### src/rtl/vga_timing_gen.sv
// Parametrised VGA timing and pattern generator on a single clock, with a
// clock-enable prescaler setting the pixel rate.
module vga_timing_gen #(
  parameter int H_ACTIVE  = 640,
  parameter int H_FRONT   = 16,
  parameter int H_SYNC    = 96,
  parameter int H_BACK    = 48,
  parameter int V_ACTIVE  = 480,
  parameter int V_FRONT   = 10,
  parameter int V_SYNC    = 2,
  parameter int V_BACK    = 33,
  parameter int CLK_DIV   = 2,
  parameter int HSYNC_POL = 0,
  parameter int VSYNC_POL = 0,
  parameter int COLOR_W   = 4
) (
  input  logic               clock50MHz,
  input  logic               inReset,
  input  logic [1:0]         mode,
  input  logic [COLOR_W-1:0] inRed,
  input  logic [COLOR_W-1:0] inGreen,
  input  logic [COLOR_W-1:0] inBlue,
  output logic               hSync,
  output logic               vSync,
  output logic [COLOR_W-1:0] outRed,
  output logic [COLOR_W-1:0] outGreen,
  output logic [COLOR_W-1:0] outBlue,
  output logic [10:0]        pixelX,
  output logic [10:0]        pixelY,
  output logic               displayEnable,
  output logic               pixelTick,
  output logic               frameStart
);

  localparam int H_TOTAL = H_ACTIVE + H_FRONT + H_SYNC + H_BACK;
  localparam int V_TOTAL = V_ACTIVE + V_FRONT + V_SYNC + V_BACK;
  localparam int DIV_W   = (CLK_DIV > 1) ? $clog2(CLK_DIV) : 1;
  localparam int BAR_W   = (H_ACTIVE >= 8) ? H_ACTIVE / 8 : 1;

  localparam logic [DIV_W-1:0] DIV_LAST = DIV_W'(CLK_DIV - 1);
  localparam logic [10:0] H_LAST   = 11'(H_TOTAL - 1);
  localparam logic [10:0] V_LAST   = 11'(V_TOTAL - 1);
  localparam logic [10:0] H_ACT    = 11'(H_ACTIVE);
  localparam logic [10:0] V_ACT    = 11'(V_ACTIVE);
  localparam logic [10:0] HS_START = 11'(H_ACTIVE + H_FRONT);
  localparam logic [10:0] HS_END   = 11'(H_ACTIVE + H_FRONT + H_SYNC - 1);
  localparam logic [10:0] VS_START = 11'(V_ACTIVE + V_FRONT);
  localparam logic [10:0] VS_END   = 11'(V_ACTIVE + V_FRONT + V_SYNC - 1);
  localparam logic [10:0] BAR_DIV  = 11'(BAR_W);
  localparam logic HPOL = 1'(HSYNC_POL);
  localparam logic VPOL = 1'(VSYNC_POL);
  localparam logic [COLOR_W-1:0] FULL = '1;

  logic [DIV_W-1:0]   divCnt;
  logic [10:0]        hCnt, vCnt;
  logic [1:0]         activeMode;
  logic               tick, hWrap, vWrap, active, hsAct, vsAct;
  logic [10:0]        barQ;
  logic [2:0]         barIdx;
  logic [COLOR_W-1:0] nxtRed, nxtGreen, nxtBlue;

  assign tick   = (divCnt == DIV_LAST);
  assign hWrap  = (hCnt == H_LAST);
  assign vWrap  = (vCnt == V_LAST);
  assign active = (hCnt < H_ACT) && (vCnt < V_ACT);
  assign hsAct  = (hCnt >= HS_START) && (hCnt <= HS_END);
  assign vsAct  = (vCnt >= VS_START) && (vCnt <= VS_END);

  // Bar index saturates at 7 so the division remainder widens the last bar.
  always_comb begin
    nxtRed   = '0;
    nxtGreen = '0;
    nxtBlue  = '0;
    barQ     = hCnt / BAR_DIV;
    barIdx   = (barQ > 11'd7) ? 3'd7 : barQ[2:0];
    if (active) begin
      case (activeMode)
        2'b01: begin
          nxtRed   = barIdx[1] ? '0 : FULL;
          nxtGreen = barIdx[2] ? '0 : FULL;
          nxtBlue  = barIdx[0] ? '0 : FULL;
        end
        2'b10: begin
          if (!(hCnt[5] ^ vCnt[5])) begin
            nxtRed   = FULL;
            nxtGreen = FULL;
            nxtBlue  = FULL;
          end
        end
        default: begin
          nxtRed   = inRed;
          nxtGreen = inGreen;
          nxtBlue  = inBlue;
        end
      endcase
    end
  end

  always_ff @(posedge clock50MHz) begin
    if (!inReset) begin
      divCnt        <= '0;
      hCnt          <= '0;
      vCnt          <= '0;
      activeMode    <= 2'b00;
      hSync         <= ~HPOL;
      vSync         <= ~VPOL;
      outRed        <= '0;
      outGreen      <= '0;
      outBlue       <= '0;
      pixelX        <= '0;
      pixelY        <= '0;
      displayEnable <= 1'b0;
      pixelTick     <= 1'b0;
      frameStart    <= 1'b0;
    end else begin
      pixelTick <= tick;
      divCnt    <= tick ? '0 : divCnt + DIV_W'(1);
      if (tick) begin
        hCnt <= hWrap ? '0 : hCnt + 11'd1;
        if (hWrap) vCnt <= vWrap ? '0 : vCnt + 11'd1;
        // Mode only changes across a frame boundary so a frame never tears.
        if (hWrap && vWrap) activeMode <= mode;
        hSync         <= hsAct ? HPOL : ~HPOL;
        vSync         <= vsAct ? VPOL : ~VPOL;
        outRed        <= nxtRed;
        outGreen      <= nxtGreen;
        outBlue       <= nxtBlue;
        pixelX        <= hCnt;
        pixelY        <= vCnt;
        displayEnable <= active;
        frameStart    <= (hCnt == 11'd0) && (vCnt == 11'd0);
      end
    end
  end

endmodule

### config.mk
export PLATFORM = ihp-sg13g2
export DESIGN_NAME = vga_timing_gen
export DESIGN_NICKNAME = d
export VERILOG_FILES = /design/src/rtl/vga_timing_gen.sv
export SDC_FILE = /design/constraint.sdc
export NUM_CORES = 1
export LEC_CHECK = 0
export BUFFER_PORTS_ARGS = -buffer_cell sg13g2_buf_2
export CAP_MARGIN = 10
export CORE_MARGIN = 20
export CORE_UTILIZATION = 60
export DETAILED_ROUTE_END_ITERATION = 8
export PLACE_DENSITY_LB_ADDON = 0.1
export REMOVE_ABC_BUFFERS = 1
export SETUP_SLACK_MARGIN = 0.5
export SLEW_MARGIN = 15
export SYNTH_ARGS = -nofsm -noshare
export SYNTH_HDL_FRONTEND = slang
export SYNTH_SLANG_ARGS = --single-unit
### constraint.sdc
create_clock -name clock50MHz -period 1.9 [get_ports clock50MHz]
set_input_delay 0.095 -clock clock50MHz [delete_from_list [all_inputs] [get_ports clock50MHz]]
set_output_delay 0.095 -clock clock50MHz [all_outputs]
set_load 0.05 [all_outputs]
## Word level (Yosys, flattened, before mapping)

Index checks and enable logic that the tools add are counted.

- Add/sub/neg operators: 3
- Multipliers: 0
- Div/mod/pow operators: 1
- Order comparisons: 7
- Equal/unequal tests: 4
- Shifts and indexed selects: 0
- Multiplexer cells: 15
- Bitwise logic cells: 2
- Reductions and logical operators: 10

Operators with widths:

| operator | number |
|---|---|
| $mux W4 | 7 |
| $pmux W4 S2 | 3 |
| $add A11 B1 Y11 const B | 2 |
| $eq A11 B10 Y1 const B | 2 |
| $logic_not A11 Y1 | 2 |
| $mux W11 | 2 |
| $div A11 B7 Y11 const B | 1 |
| $ge A11 B10 Y1 const B | 1 |
| $ge A11 B9 Y1 const B | 1 |
| $gt A11 B3 Y1 const B | 1 |
| $le A11 B10 Y1 const B | 1 |
| $le A11 B9 Y1 const B | 1 |
| $lt A11 B10 Y1 const B | 1 |
| $lt A11 B9 Y1 const B | 1 |
| $logic_and A1 B1 Y1 | 5 |
| $reduce_and A2 Y1 | 2 |
| $mux W3 | 1 |
| $eq A2 B1 Y1 const B | 1 |
| $eq A2 B2 Y1 const B | 1 |
| $mux W1 | 2 |
| $reduce_or A2 Y1 | 1 |
| $add A1 B1 Y1 const B | 1 |
| $not A1 Y1 | 1 |
| $xor A1 B1 Y1 | 1 |

- Register bits after elaboration: 64
- Bits in latches: 0
- Bits in writable memories: 0
- ROM bits: 0
- Input bits: 16
- Output and inout port bits: 39
- Logic and storage cells: 56
- Memories: 0

## Logic depth before layout (Yosys ltp)

Gate-level depths: netlist (run 1).

- Depth after elaboration: 6
- Mapped depth: 8
- Mapped depth without buffers: 7

## Worst setup path before layout (run 1)

Ideal clock, no wire load.

- Kind: reg2reg
- Start point: register hCnt[10]
- End point: register vCnt[8]
- Library setup time: 0.122 ns
- Arrival: 1.156 ns
- Data required time: 1.778 ns
- Slack: 0.622 ns
- Stages on the path, launching flop included: 7
- Path buffers: 0
- Clock period less this slack: 1.278 ns
- Cells stage by stage: dfrbpq_1 nand2b_2 or4_1 nor4_2 nand4_1 xor2_1 nor2_1

- Word-level cells in the longest chain between the ends: 2

Ends and longest elaborated chain:

| element | RTL line | source |
|---|---|---|
| start, declared | 55 | `logic [10:0] hCnt, vCnt;` |
| start signal, assigned | 119 | `hCnt <= hWrap ? '0 : hCnt + 11'd1;` |
| $eq A11 B10 Y1 | 63 | `assign hWrap = (hCnt == H_LAST);` |
| $reduce_and A2 Y1 (no line) | -- |  |
| end signal, assigned | 120 | `if (hWrap) vCnt <= vWrap ? '0 : vCnt + 11'd1;` |
| end, declared | 55 |  |

No other way between the ends.
A chain may end at the register's enable or synchronous reset.

## Final worst setup path (run 1)

- Start point: register hCnt[8]
- End point: register outBlue[3]

- Word-level cells in the longest chain between the ends: 6
- Elaborated cells on any way between the ends: 8
- Classes of those cells: div (1); order compare (2); mux (4); reduce/logical (1)

Ends and longest elaborated chain:

| element | RTL line | source |
|---|---|---|
| $div A11 B7 Y11 | 74 | `barQ = hCnt / BAR_DIV;` |
| $gt A11 B3 Y1 | 75 | `barIdx = (barQ > 11'd7) ? 3'd7 : barQ[2:0];` |
| $mux W3 | 75 |  |
| $mux W4 | 81 | `nxtBlue = barIdx[0] ? '0 : FULL;` |
| $pmux W4 S2 | 77 | `case (activeMode)` |
| $mux W4 * | 76 | `if (active) begin` |
| end signal, assigned | 127 | `outBlue <= nxtBlue;` |
| end, declared | 27 | `output logic [COLOR_W-1:0] outBlue,` |

Every way passes the cells marked *; elsewhere a longest branch is shown, timed or not.

==> results of run 1 <==
[state kept, by name, summed over array words and instances, names as in the netlist]
name	flops
displayEnable	1
pixelX	11
pixelTick	1
frameStart	1
outGreen	4
divCnt	1
outBlue	4
hSync	1
outRed	4
vSync	1
vCnt	11
activeMode	2
pixelY	11
hCnt	11
[what timing repair did]
action	CTS	global route
pin swaps	3	6
setup buffers	4	8
endpoints found under the hold margin	9	0
resized for setup	5	18
gates cloned	0	0
endpoints found under the setup margin	15	25
hold buffers	8	0
[critical path, cell delays in order, from the launching register on]
cell and delay (ps):
dfrbpq_1 190, buf_2 120, buf_4 110, nand2_1 70, nor3_2 50, or3_1 160
a221oi_1 140, o21ai_1 110, buf_2 110, a221oi_1 150
[through the flow]
step	setup WS, ps	instance area, um2	hold slack, ps	utilization, %	power [mW]
2_1_floorplan	19.3	6500	182	-	1.97
3_3_place_gp	420	7260	277	72.6	2.02
3_5_place_dp	378	7260	278	72.6	2.02
4_1_cts	486	7850	3.53	78.4	3.03
5_1_grt	504	7970	6.14	79.7	3.11
6_report	533	7970	21.1	79.7	3.02
[area by class of cell]
type | instances | area share, %
timing repair buffer | 111 | 12.8
multi-input combinational | 295 | 36.2
clock buffer | 17 | 4.92
tie | 64 | 5.83
sequential | 64 | 39.4
inverter | 12 | 0.819
[power breakdown]
part           internal [mW]  total (mW)  switching, mW
sequential              1.85        1.86         0.0100
combinational         0.0615       0.163          0.102
clock                  0.632       0.994          0.361
total                   2.54        3.02          0.473
[Yosys cell counts]
cell type	count
nand2_1	58
o21ai_1	8
a22oi_1	14
nand2b_2	2
nor3_1	15
mux2_1	1
a221oi_1	9
inv_1	12
nor4_1	8
nor4_2	1
a21oi_1	38
dfrbpq_1	64
buf_2	2
buf_1	20
nor2b_1	13
xnor2_1	16
or4_1	1
and4_1	2
or2_1	1
nor2_1	31
tiehi	1
nand2b_1	29
or3_1	1
nand3_1	13
and2_1	9
nand3b_1	5
nand4_1	5
buf_8	2
xor2_1	8
and3_1	1
a21o_1	6
[placed cells by master, fill, tap and decap left out, drive strengths merged]
cell           n
buf          120
tiehi         64
dfrbpq        64
nand2         58
a21oi         38
nor2          31
nand2b        31
xnor2         16
nor3          15
a22oi         14
nand3         13
nor2b         13
inv           12
and2           9
a221oi         9
nor4           9
xor2           8
o21ai          8
dlygate4sd3    8
a21o           6
nand4          5
nand3b         5
and4           2
or4            1
and3           1
or2            1
mux2           1
or3            1
[cell families after synthesis]
| family | after synthesis | share of synthesized area [%] |
|---|---|---|
| xor gates and xnor gates | 24 | 5.57 |
| AOI/OAI and AO/OA | 75 | 12.4 |
| buffers and inverters | 36 | 4.41 |
| and+or+nand+nor | 195 | 27.1 |
| muxes | 1 | 0.290 |
| other | 1 | 0.116 |
| DFF | 64 | 50.1 |
[per-layer routing]
metal   global-route usage (%)  up-vias  share of wire [%]
Metal1                       -     1678                  -
Metal2                    22.9     1376                 55
Metal3                    12.2      136                 39
Metal4                  0.0235        0                5.4
Metal5                       0        -                  0
[worst max-delay path by stage]
stage                     startpoint     endpoint  cells past startpoint
final                        hCnt[8]   outBlue[3]                      9
after global routing          divCnt  outGreen[2]                      8
after CTS                    hCnt[9]   outBlue[3]                      8
after detailed placement    hCnt[10]   outBlue[3]                      6
after global placement       hCnt[8]   outBlue[3]                      8
after floorplan               divCnt      vCnt[8]                      6
==> results.sh, run 1 <==
export IMPL_finalWirelength_um=12400
export IMPL_worst_endpoint_arrival_ps=1550
export IMPL_numPortBuffers=54
export IMPL_crit_path_end_kind="flip-flop"
export IMPL_wirelength_metal2_um=6820
export IMPL_start_util_pct=62.6
export IMPL_n_fill_cell=402
export IMPL_totalNegativeSetupSlack_ps=0
export IMPL_hold_crit_depth=4
export IMPL_syn_instance_count=396
export IMPL_antenna_diode_count=0
export IMPL_timing_hold_worst_endpoint="outGreen[3]"
export IMPL_tightest_slew_ps=250
export IMPL_cts_made_buffers=17
export IMPL_power_per_cell_area_mw_per_mm2=378
export IMPL_metal3WireLength_um=4880
export IMPL_synth_top_cells_by_area="dfrbpq_1 50%, nand2_1 6.7%, a21oi_1 5.5%"
export IMPL_worst_r2r_path_depth=9
export IMPL_regToRegSetupSlack_ps=530
export IMPL_multi_input_comb_area_mm2=0.00289
export IMPL_gpl_final_weighted_congestion=0.488
export IMPL_synth_seq_area_share_pct=50.1
export IMPL_placement_rows=26
export IMPL_finalCriticalPeriod_ps=1370
export IMPL_fp_dieW_um=142
export IMPL_clock_path_buffers=2
export IMPL_mappedNetlistArea_mm2=0.00626
export IMPL_first_pass_grt_wire_length_um=19100
export IMPL_final_hold_violation_count=0
export IMPL_die_y_um=142
export IMPL_core_area_mm2=0.0100
export IMPL_grt_antenna_before_repair=0
export IMPL_vdd_ir_drop_worst_uv=17300
export IMPL_post_route_drc_count=0
export IMPL_clkLatencyLatePin_ps=330
export IMPL_clock_sink_count=64
export IMPL_crit_start_category="flip-flop"
export IMPL_max_freq_ghz=0.731
export IMPL_instances_no_fill=563
export IMPL_post_route_cells_drive_above_1_share_pct=17.2
export IMPL_reg2reg_from="hCnt[8]"
export IMPL_floorplan_tapcells=0
export IMPL_drt_wirelength_per_cell_um=21.9
export IMPL_rsz0062_at_grt="no"
export IMPL_timing_final_setup_violations=0
export IMPL_dr_total_vias=3190
export IMPL_cts_max_level=4
export IMPL_initialDrtViolationCount=193
export IMPL_drt_pre_antenna_iters=4
export IMPL_synth_avg_cell_area_um2=15.8
export IMPL_post_synth_num_cell_types=31
export IMPL_timing_critical_path_fanout_max=8
export IMPL_rr_endpoint="outBlue[3]"
export IMPL_grt_overflow=0
export IMPL_fanout_violations=1
export IMPL_timing_clock_skew_ps=3.95
export IMPL_violations="max-fanout violations"
export IMPL_area_of_the_die_mm2=0.0202
export IMPL_run_status="finished, violations left"
export IMPL_ant_nets=0
export IMPL_grt_total_usage_pct=8.44
export IMPL_cts_reportedPaths_clkPinSlew_ps=30
export IMPL_final_net_count=581
export IMPL_io_pin_count=55
export IMPL_tritoncts_clock_tree="done"
export IMPL_max_slew_margin_pct=90.0
export IMPL_yosysWarningCount=1
export IMPL_critical_path_required_time_ps=2080
export IMPL_cts_root_buffer="buf_4"
export IMPL_holdCritStartpoint="inGreen[3]"
export IMPL_hold_class="in -> reg"
export IMPL_synth_top_cell_by_area="dfrbpq_1"
export IMPL_drv_cap=0
export IMPL_grt_pass1_vias=3106
export IMPL_path_class="reg -> reg"
export IMPL_vias_per_cell=5.67
export IMPL_sequential_cell_area_mm2=0.00314
export IMPL_synthToLayoutAreaGrowth_pct=27.4
export IMPL_fraction_of_synthesized_cell_area_taken_by_the_top_area_cell_type_pct=50.1
export IMPL_ys_seq_elements=64
export IMPL_final_period_utilization_pct=72.0
export IMPL_grt_start_max_net_pins=17
export IMPL_slew_violations=0
export IMPL_dr_wl_metal4_um=661
export IMPL_leakagePower_nw=175
export IMPL_dp_cells=526
export IMPL_dp_hpwl_um=9130
Power figures use the tool's default switching activity.
==> run 2: changes to the inputs <==
--- a/config.mk
+++ b/config.mk
@@ -5,10 +5,11 @@
 export SDC_FILE = /design/constraint.sdc
 export NUM_CORES = 1
 export LEC_CHECK = 0
+export ABC_AREA = 1
 export BUFFER_PORTS_ARGS = -buffer_cell sg13g2_buf_2
 export CAP_MARGIN = 10
 export CORE_MARGIN = 20
-export CORE_UTILIZATION = 60
+export CORE_UTILIZATION = 51
 export DETAILED_ROUTE_END_ITERATION = 8
 export PLACE_DENSITY_LB_ADDON = 0.1
 export REMOVE_ABC_BUFFERS = 1
==> constraint.sdc (replaced) <==
create_clock -name clock50MHz -period 1.1 [get_ports clock50MHz]
set_input_delay 0.055 -clock clock50MHz [delete_from_list [all_inputs] [get_ports clock50MHz]]
set_output_delay 0.055 -clock clock50MHz [all_outputs]
set_load 0.05 [all_outputs]
==> run 2 against run 1 <==
The run ends with max-fanout violations, negative setup slack unresolved; via count is 41% higher; synthesized cell count decreased by 5.6%; clock skew grew 1.5 ps; register-to-register slack worse by 1300 ps; critical path depth grew 6; utilization grew 17 points; critical path type unchanged; critical endpoint is now vCnt[9]; largest cell class is now buffers; largest power group unchanged; highest routed layer is now Metal5.
==> results.sh, run 2 <==
export IMPL_sequential_cell_area_mm2=0.00322
export IMPL_ant_nets=0
export IMPL_cts_max_level=4
export IMPL_dr_wl_metal4_um=4520
export IMPL_main_combinational_cell_family_by_area_after_synthesis="simple AND/OR/NAND/NOR gates"
export IMPL_synthToLayoutAreaGrowth_pct=81.8
export IMPL_floorplan_tapcells=0
export IMPL_ys_seq_elements=64
export IMPL_drt_wirelength_per_cell_um=34.1
export IMPL_layout_setup_ws_ps=-762
export IMPL_cts_reportedPaths_clkPinSlew_ps=30
export IMPL_initialDrtViolationCount=797
export IMPL_multi_input_comb_area_mm2=0.00265
export IMPL_grt_pass1_vias=3625
export IMPL_finalHoldWorstSlack_ps=53.4
export IMPL_timing_final_setup_violations=37
export IMPL_tightest_slew_ps=293
export IMPL_post_route_cells_drive_above_1_share_pct=42.6
export IMPL_core_area_mm2=0.0108
export IMPL_start_util_pct=53.0
export IMPL_final_net_count=727
export IMPL_top_count_cell_post_synth="nand2_1"
export IMPL_synth_top_cell_by_area="dfrbpq_1"
export IMPL_run_status="finished, violations left"
export IMPL_grt_antenna_before_repair=0
export IMPL_post_synth_most_frequent_cells="93 x nand2_1, 64 x dfrbpq_1, 38 x inv_1"
export IMPL_antenna_diode_count=0
export IMPL_cts_root_buffer="buf_4"
export IMPL_dp_cells=580
export IMPL_clock_sink_count=64
export IMPL_mostFrequentLayoutCell="buf_1"
export IMPL_post_synth_num_cell_types=28
export IMPL_most_common_layout_cells="143 x buf_1, 76 x buf_8, 64 x tiehi"
export IMPL_synth_simple_gate_area_share_pct=28.9
export IMPL_critical_path_required_time_ps=1310
export IMPL_path_class="reg -> reg"
export IMPL_post_synth_xor_area_fraction_pct=0.763
export IMPL_fp_dieW_um=146
export IMPL_synth_avg_cell_area_um2=15.3
export IMPL_syn_instance_count=374
export IMPL_die_y_um=146
export IMPL_synth_seq_area_share_pct=54.9
export IMPL_post_synthesis_compound_gate_area_fraction_pct=8.71
export IMPL_numPortBuffers=54
export IMPL_timing_clock_skew_ps=5.50
export IMPL_n_fill_cell=133
export IMPL_finalCriticalPeriod_ps=1860
export IMPL_vdd_ir_drop_worst_uv=7970
export IMPL_drv_cap=0
export IMPL_fanout_violations=1
export IMPL_fraction_of_synthesized_cell_area_taken_by_the_top_area_cell_type_pct=54.9
export IMPL_grt_total_usage_pct=10.5
export IMPL_post_synth_mux_area_share_pct=0
export IMPL_slew_violations=0
export IMPL_max_slew_margin_pct=88.3
export IMPL_wirelength_metal2_um=11300
export IMPL_final_period_utilization_pct=169
export IMPL_placement_rows=27
export IMPL_io_pin_count=55
export IMPL_vias_per_cell=6.37
export IMPL_yosysWarningCount=1
export IMPL_leakagePower_nw=173
export IMPL_clock_path_buffers=2
export IMPL_hold_class="in -> reg"
export IMPL_metal3WireLength_um=8250
export IMPL_timing_critical_path_fanout_max=2
export IMPL_area_of_the_die_mm2=0.0213
export IMPL_post_route_drc_count=0
export IMPL_grt_start_max_net_pins=17
export IMPL_top_layer_used="Metal5"
export IMPL_first_pass_grt_wire_length_um=25000
export IMPL_violations="max-fanout violations, negative setup slack"
export IMPL_cts_made_buffers=17
export IMPL_grt_overflow=0
export IMPL_gpl_final_weighted_congestion=0.474
export IMPL_pre_cts_setup_slack_ps=-366
export IMPL_power_per_cell_area_mw_per_mm2=540
export IMPL_ys_flop_type="dfrbpq_1"
export IMPL_rsz0062_at_grt="yes"
export IMPL_dp_hpwl_um=9430
export IMPL_clkLatencyLatePin_ps=340
export IMPL_dr_total_vias=4513
export IMPL_finalWirelength_um=24200
export IMPL_final_hold_violation_count=0
export IMPL_worst_endpoint_arrival_ps=2080
export IMPL_tritoncts_clock_tree="done"
export IMPL_synth_top_cells_by_area="dfrbpq_1 55%, nand2_1 12%, o21ai_1 4.1%"
export IMPL_instances_no_fill=709
export IMPL_drt_pre_antenna_iters=5
export IMPL_mappedNetlistArea_mm2=0.00571
export IMPL_crit_start_category="flip-flop"
export IMPL_crit_path_end_kind="flip-flop"
export IMPL_max_freq_ghz=0.537
## run 2: cell types whose count changed after synthesis, moves of 13 or more
cell      before  now
a21oi_1       38   15
nand2_1       58   93
nand2b_1      29    2
inv_1         12   38
o21ai_1        8   26
xnor2_1       16    3
## run 2: what timing repair did
action / CTS / global route
setup buffers: 43 / 57
pin swaps: 20 / 34
gates resized for setup: 245 / 72
hold buffers: 12 / 0
endpoints found under the hold margin: 12 / 0
endpoints found under the setup margin: 103 / 103
## run 2: cell families after synthesis
family	after synthesis
compound gates	51
flops	64
buf+inv	57
other cells	1
simple gates	198
xor+xnor	3
## run 2: worst max-delay path, stage by stage, from the launching register on
cell and delay (ps):
dfrbpq_2 200, nand2_2 70, nor2_2 80, nand3_1 150
buf_2 130, inv_2 40, nand4_1 90, buf_2 120
nor3_2 130, nand2_2 80, inv_2 40, nand4_1 180
nor2_2 130, nand2_2 90, a21oi_2 90, and2_1 110
## run 2: worst paths after layout
kind         startpoint  slack [ps]         end  cells after the start
max reg2reg     hCnt[0]        -760     vCnt[9]                     15
max             hCnt[0]        -760     vCnt[9]                     15
min           inBlue[3]          50  outBlue[3]                      5
min reg2reg   pixelY[5]         310   pixelY[5]                      2
## run 2: final cells by class
type                    instances  area share [%]
clock buffers                  17            3.78
inverters                      46            3.06
multi-input cells             252            25.5
flip-flops and latches         64            31.0
tie cells                      64            4.48
repair buffers                266            32.2
## run 2: per-stage QoR
| step | utilization [%] | instance area [um2] | power (mW) | TNS, ps |
|---|---|---|---|---|
| floorplan | - | 6060 | 3.39 | -8250 |
| global placement | 67.8 | 7300 | 3.49 | -5330 |
| detailed placement | 67.8 | 7300 | 3.49 | -6830 |
| CTS | 88.5 | 9540 | 5.39 | -6000 |
| global route | 96.3 | 10400 | 5.71 | -19710 |
| finish | 96.3 | 10400 | 5.60 | -17590 |
## run 2: routing by layer
layer | vias up | global-route usage, %
Metal5 | - | 0
Metal1 | 1879 | -
Metal2 | 2094 | 29.8
Metal4 | 14 | 0.931
Metal3 | 526 | 13.4
## run 2: power breakdown
| group | total, mW | internal [mW] | switching [mW] |
|---|---|---|---|
| Combinational | 0.537 | 0.262 | 0.276 |
| Sequential | 3.24 | 3.21 | 0.0276 |
| Clock | 1.83 | 1.10 | 0.730 |
| Total | 5.60 | 4.57 | 1.03 |
==> run 3: changes to the inputs <==
--- a/config.mk
+++ b/config.mk
@@ -7,11 +7,10 @@
 export LEC_CHECK = 0
 export ABC_AREA = 1
 export BUFFER_PORTS_ARGS = -buffer_cell sg13g2_buf_2
-export CAP_MARGIN = 10
 export CORE_MARGIN = 20
 export CORE_UTILIZATION = 51
 export DETAILED_ROUTE_END_ITERATION = 8
-export PLACE_DENSITY_LB_ADDON = 0.1
+export PLACE_DENSITY_LB_ADDON = 0.12
 export REMOVE_ABC_BUFFERS = 1
 export SETUP_SLACK_MARGIN = 0.5
 export SLEW_MARGIN = 15
==> run 3 against run 2 <==
The run still ends with max-fanout violations, negative setup slack unresolved; clock skew up 0.78 ps; via count up 3.3%; combinational power is 6.0% higher; cell count up 0.28%; first-iteration DRC count down 10%; utilization up 0.93 points; cell area up 0.96%; fmax grew 4.1%; power grew 1.1%; clock power is essentially flat; non-clock buffer count is 2 higher; worst hold slack gained 11 ps.
==> results.sh, run 3 (synthesis gave the netlist of run 2 again) <==
export IMPL_clkLatencyLatePin_ps=350
export IMPL_vias_per_cell=6.56
export IMPL_fin_area_mm2=0.0105
export IMPL_tightest_slew_ps=303
export IMPL_post_route_drc_count=0
export IMPL_hold_class="in -> reg"
export IMPL_slew_violations=0
export IMPL_die_y_um=146
export IMPL_timing_clock_skew_ps=6.28
export IMPL_antenna_diode_count=0
export IMPL_post_route_cells_drive_above_1_share_pct=44.0
export IMPL_start_util_pct=53.0
export IMPL_path_class="reg -> reg"
export IMPL_finalCriticalPeriod_ps=1790
export IMPL_placedInstanceArea_mm2=0.00737
export IMPL_cp_num_buf_inv=3
export IMPL_n_fill_cell=115
export IMPL_cts_reportedPaths_clkPinSlew_ps=40
export IMPL_grt_antenna_before_repair=0
export IMPL_drv_cap=0
export IMPL_initialDrtViolationCount=714
export IMPL_gpl_final_weighted_congestion=0.481
export IMPL_most_common_layout_cells="137 x buf_1, 77 x buf_8, 64 x tiehi"
export IMPL_leakagePower_nw=174
export IMPL_rsz0062_at_grt="yes"
export IMPL_final_net_count=729
export IMPL_fp_dieW_um=146
export IMPL_crit_path_top_delay_cell="dfrbpq_2"
export IMPL_placement_rows=27
export IMPL_core_area_mm2=0.0108
export IMPL_cts_root_buffer="buf_4"
export IMPL_fanout_violations=1
export IMPL_max_slew_margin_pct=87.9
export IMPL_area_of_the_die_mm2=0.0213
export IMPL_final_period_utilization_pct=163
export IMPL_grt_overflow=0
export IMPL_reg2reg_from="hCnt[0]"
export IMPL_cts_made_buffers=17
export IMPL_final_hold_violation_count=0
export IMPL_ant_nets=0
export IMPL_synthToLayoutAreaGrowth_pct=83.5
export IMPL_finalCoreUtilization_pct=97.2
export IMPL_dr_total_vias=4663
export IMPL_timing_final_setup_violations=57
export IMPL_mostFrequentLayoutCell="buf_1"
export IMPL_cts_max_level=4
export IMPL_run_status="finished, violations left"
export IMPL_regToRegSetupSlack_ps=-690
export IMPL_timing_critical_path_cells="nand2_2 -> nor2_2 -> nand3_1 -> inv_2 -> nand4_1 -> buf_2 -> nor3_2 -> nand2_2 -> inv_2 -> nand4_1 -> nor2_2 -> nand2_2 -> a21oi_2 -> and2_1"
export IMPL_totalNegativeSetupSlack_ps=-18990
export IMPL_holdCritStartpoint="inBlue[2]"
export IMPL_floorplan_tapcells=0
export IMPL_crit_start_category="flip-flop"
export IMPL_crit_path_end_kind="flip-flop"
export IMPL_top_family_by_delay_on_critical_path="simple AND/OR/NAND/NOR gates"
export IMPL_timing_critical_path_fanout_max=2
export IMPL_drt_wirelength_per_cell_um=34.9
export IMPL_critical_path_max_stage_delay_ps=210
export IMPL_tritoncts_clock_tree="done"
export IMPL_crit_startpoint="hCnt[0]"
export IMPL_critical_path_required_time_ps=1330
export IMPL_vdd_ir_drop_worst_uv=9540
export IMPL_io_pin_count=55
export IMPL_finalWirelength_um=24800
export IMPL_grt_start_max_net_pins=17
export IMPL_cp_common_cell="nand2_2"
export IMPL_violations="max-fanout violations, negative setup slack"
export IMPL_power_per_cell_area_mw_per_mm2=540
export IMPL_max_freq_ghz=0.559
export IMPL_layout_setup_ws_ps=-688
export IMPL_grt_pass1_vias=3799
export IMPL_grt_total_usage_pct=11.2
export IMPL_dp_hpwl_um=9500
export IMPL_drt_pre_antenna_iters=5
export IMPL_worst_endpoint_arrival_ps=2010
export IMPL_pre_cts_setup_slack_ps=-386
export IMPL_clock_sink_count=64
export IMPL_clock_path_buffers=2
export IMPL_first_pass_grt_wire_length_um=26600
export IMPL_numPortBuffers=54
export IMPL_finalHoldWorstSlack_ps=64.7
==> run 3: cell types whose count changed in the layout (fill, tap and decap cells not counted), sizes merged <==
cell  before  now
buf      271  273
==> run 3: metrics by stage <==
| stage | std cells | power (mW) |
|---|---|---|
| floorplan | 426 | 3.39 |
| global placement | 583 | 3.50 |
| detailed placement | 583 | 3.50 |
| CTS | 666 | 5.41 |
| global route | 711 | 5.76 |
| finish | 711 | 5.66 |
==> run 3: layer usage <==
| metal | vias up | GRT usage, % | routed length (um) |
|---|---|---|---|
| Metal1 | 1882 | - | - |
| Metal2 | 2186 | 32.7 | 11600 |
| Metal4 | 24 | 1.60 | 4880 |
| Metal3 | 571 | 13.3 | 8190 |
| Metal5 | - | 0 | 105 |
==> run 3: path summary, 6_finish.rpt <==
kind | cells past startpoint | to
worst max register to register | 14 | vCnt[9]
worst max-delay path | 14 | vCnt[9]
worst min-delay path | 5 | outBlue[2]
worst min register to register | 2 | pixelY[9]
==> run 3: worst min-delay path, cell delays in order <==
cell	delay [ps]
buf_2	60
nand2_1	60
nand3_1	60
nand2_1	60
nand2_1	50
==> run 3: what timing repair did <==
action / in CTS / in global routing
resized for setup: 245 / 77
endpoints found under the setup margin: 103 / 103
pin swaps: 26 / 47
setup buffers: 54 / 45
hold buffers: 12 / 0
hold endpoints to repair: 12 / 0
==> run 3: cell type report <==
type | instances | area [um2] | share of cell area, %
multi-input combinational | 252 | 2670 | 25.5
sequential | 64 | 3220 | 30.7
inverter | 46 | 308 | 2.94
clock buffer | 17 | 392 | 3.74
tie | 64 | 464 | 4.43
timing repair buffer | 268 | 3420 | 32.6
==> run 3: report_power, final <==
group          switching, mW  internal, mW
combinational          0.284         0.285
sequential            0.0281          3.21
clock                  0.756          1.10
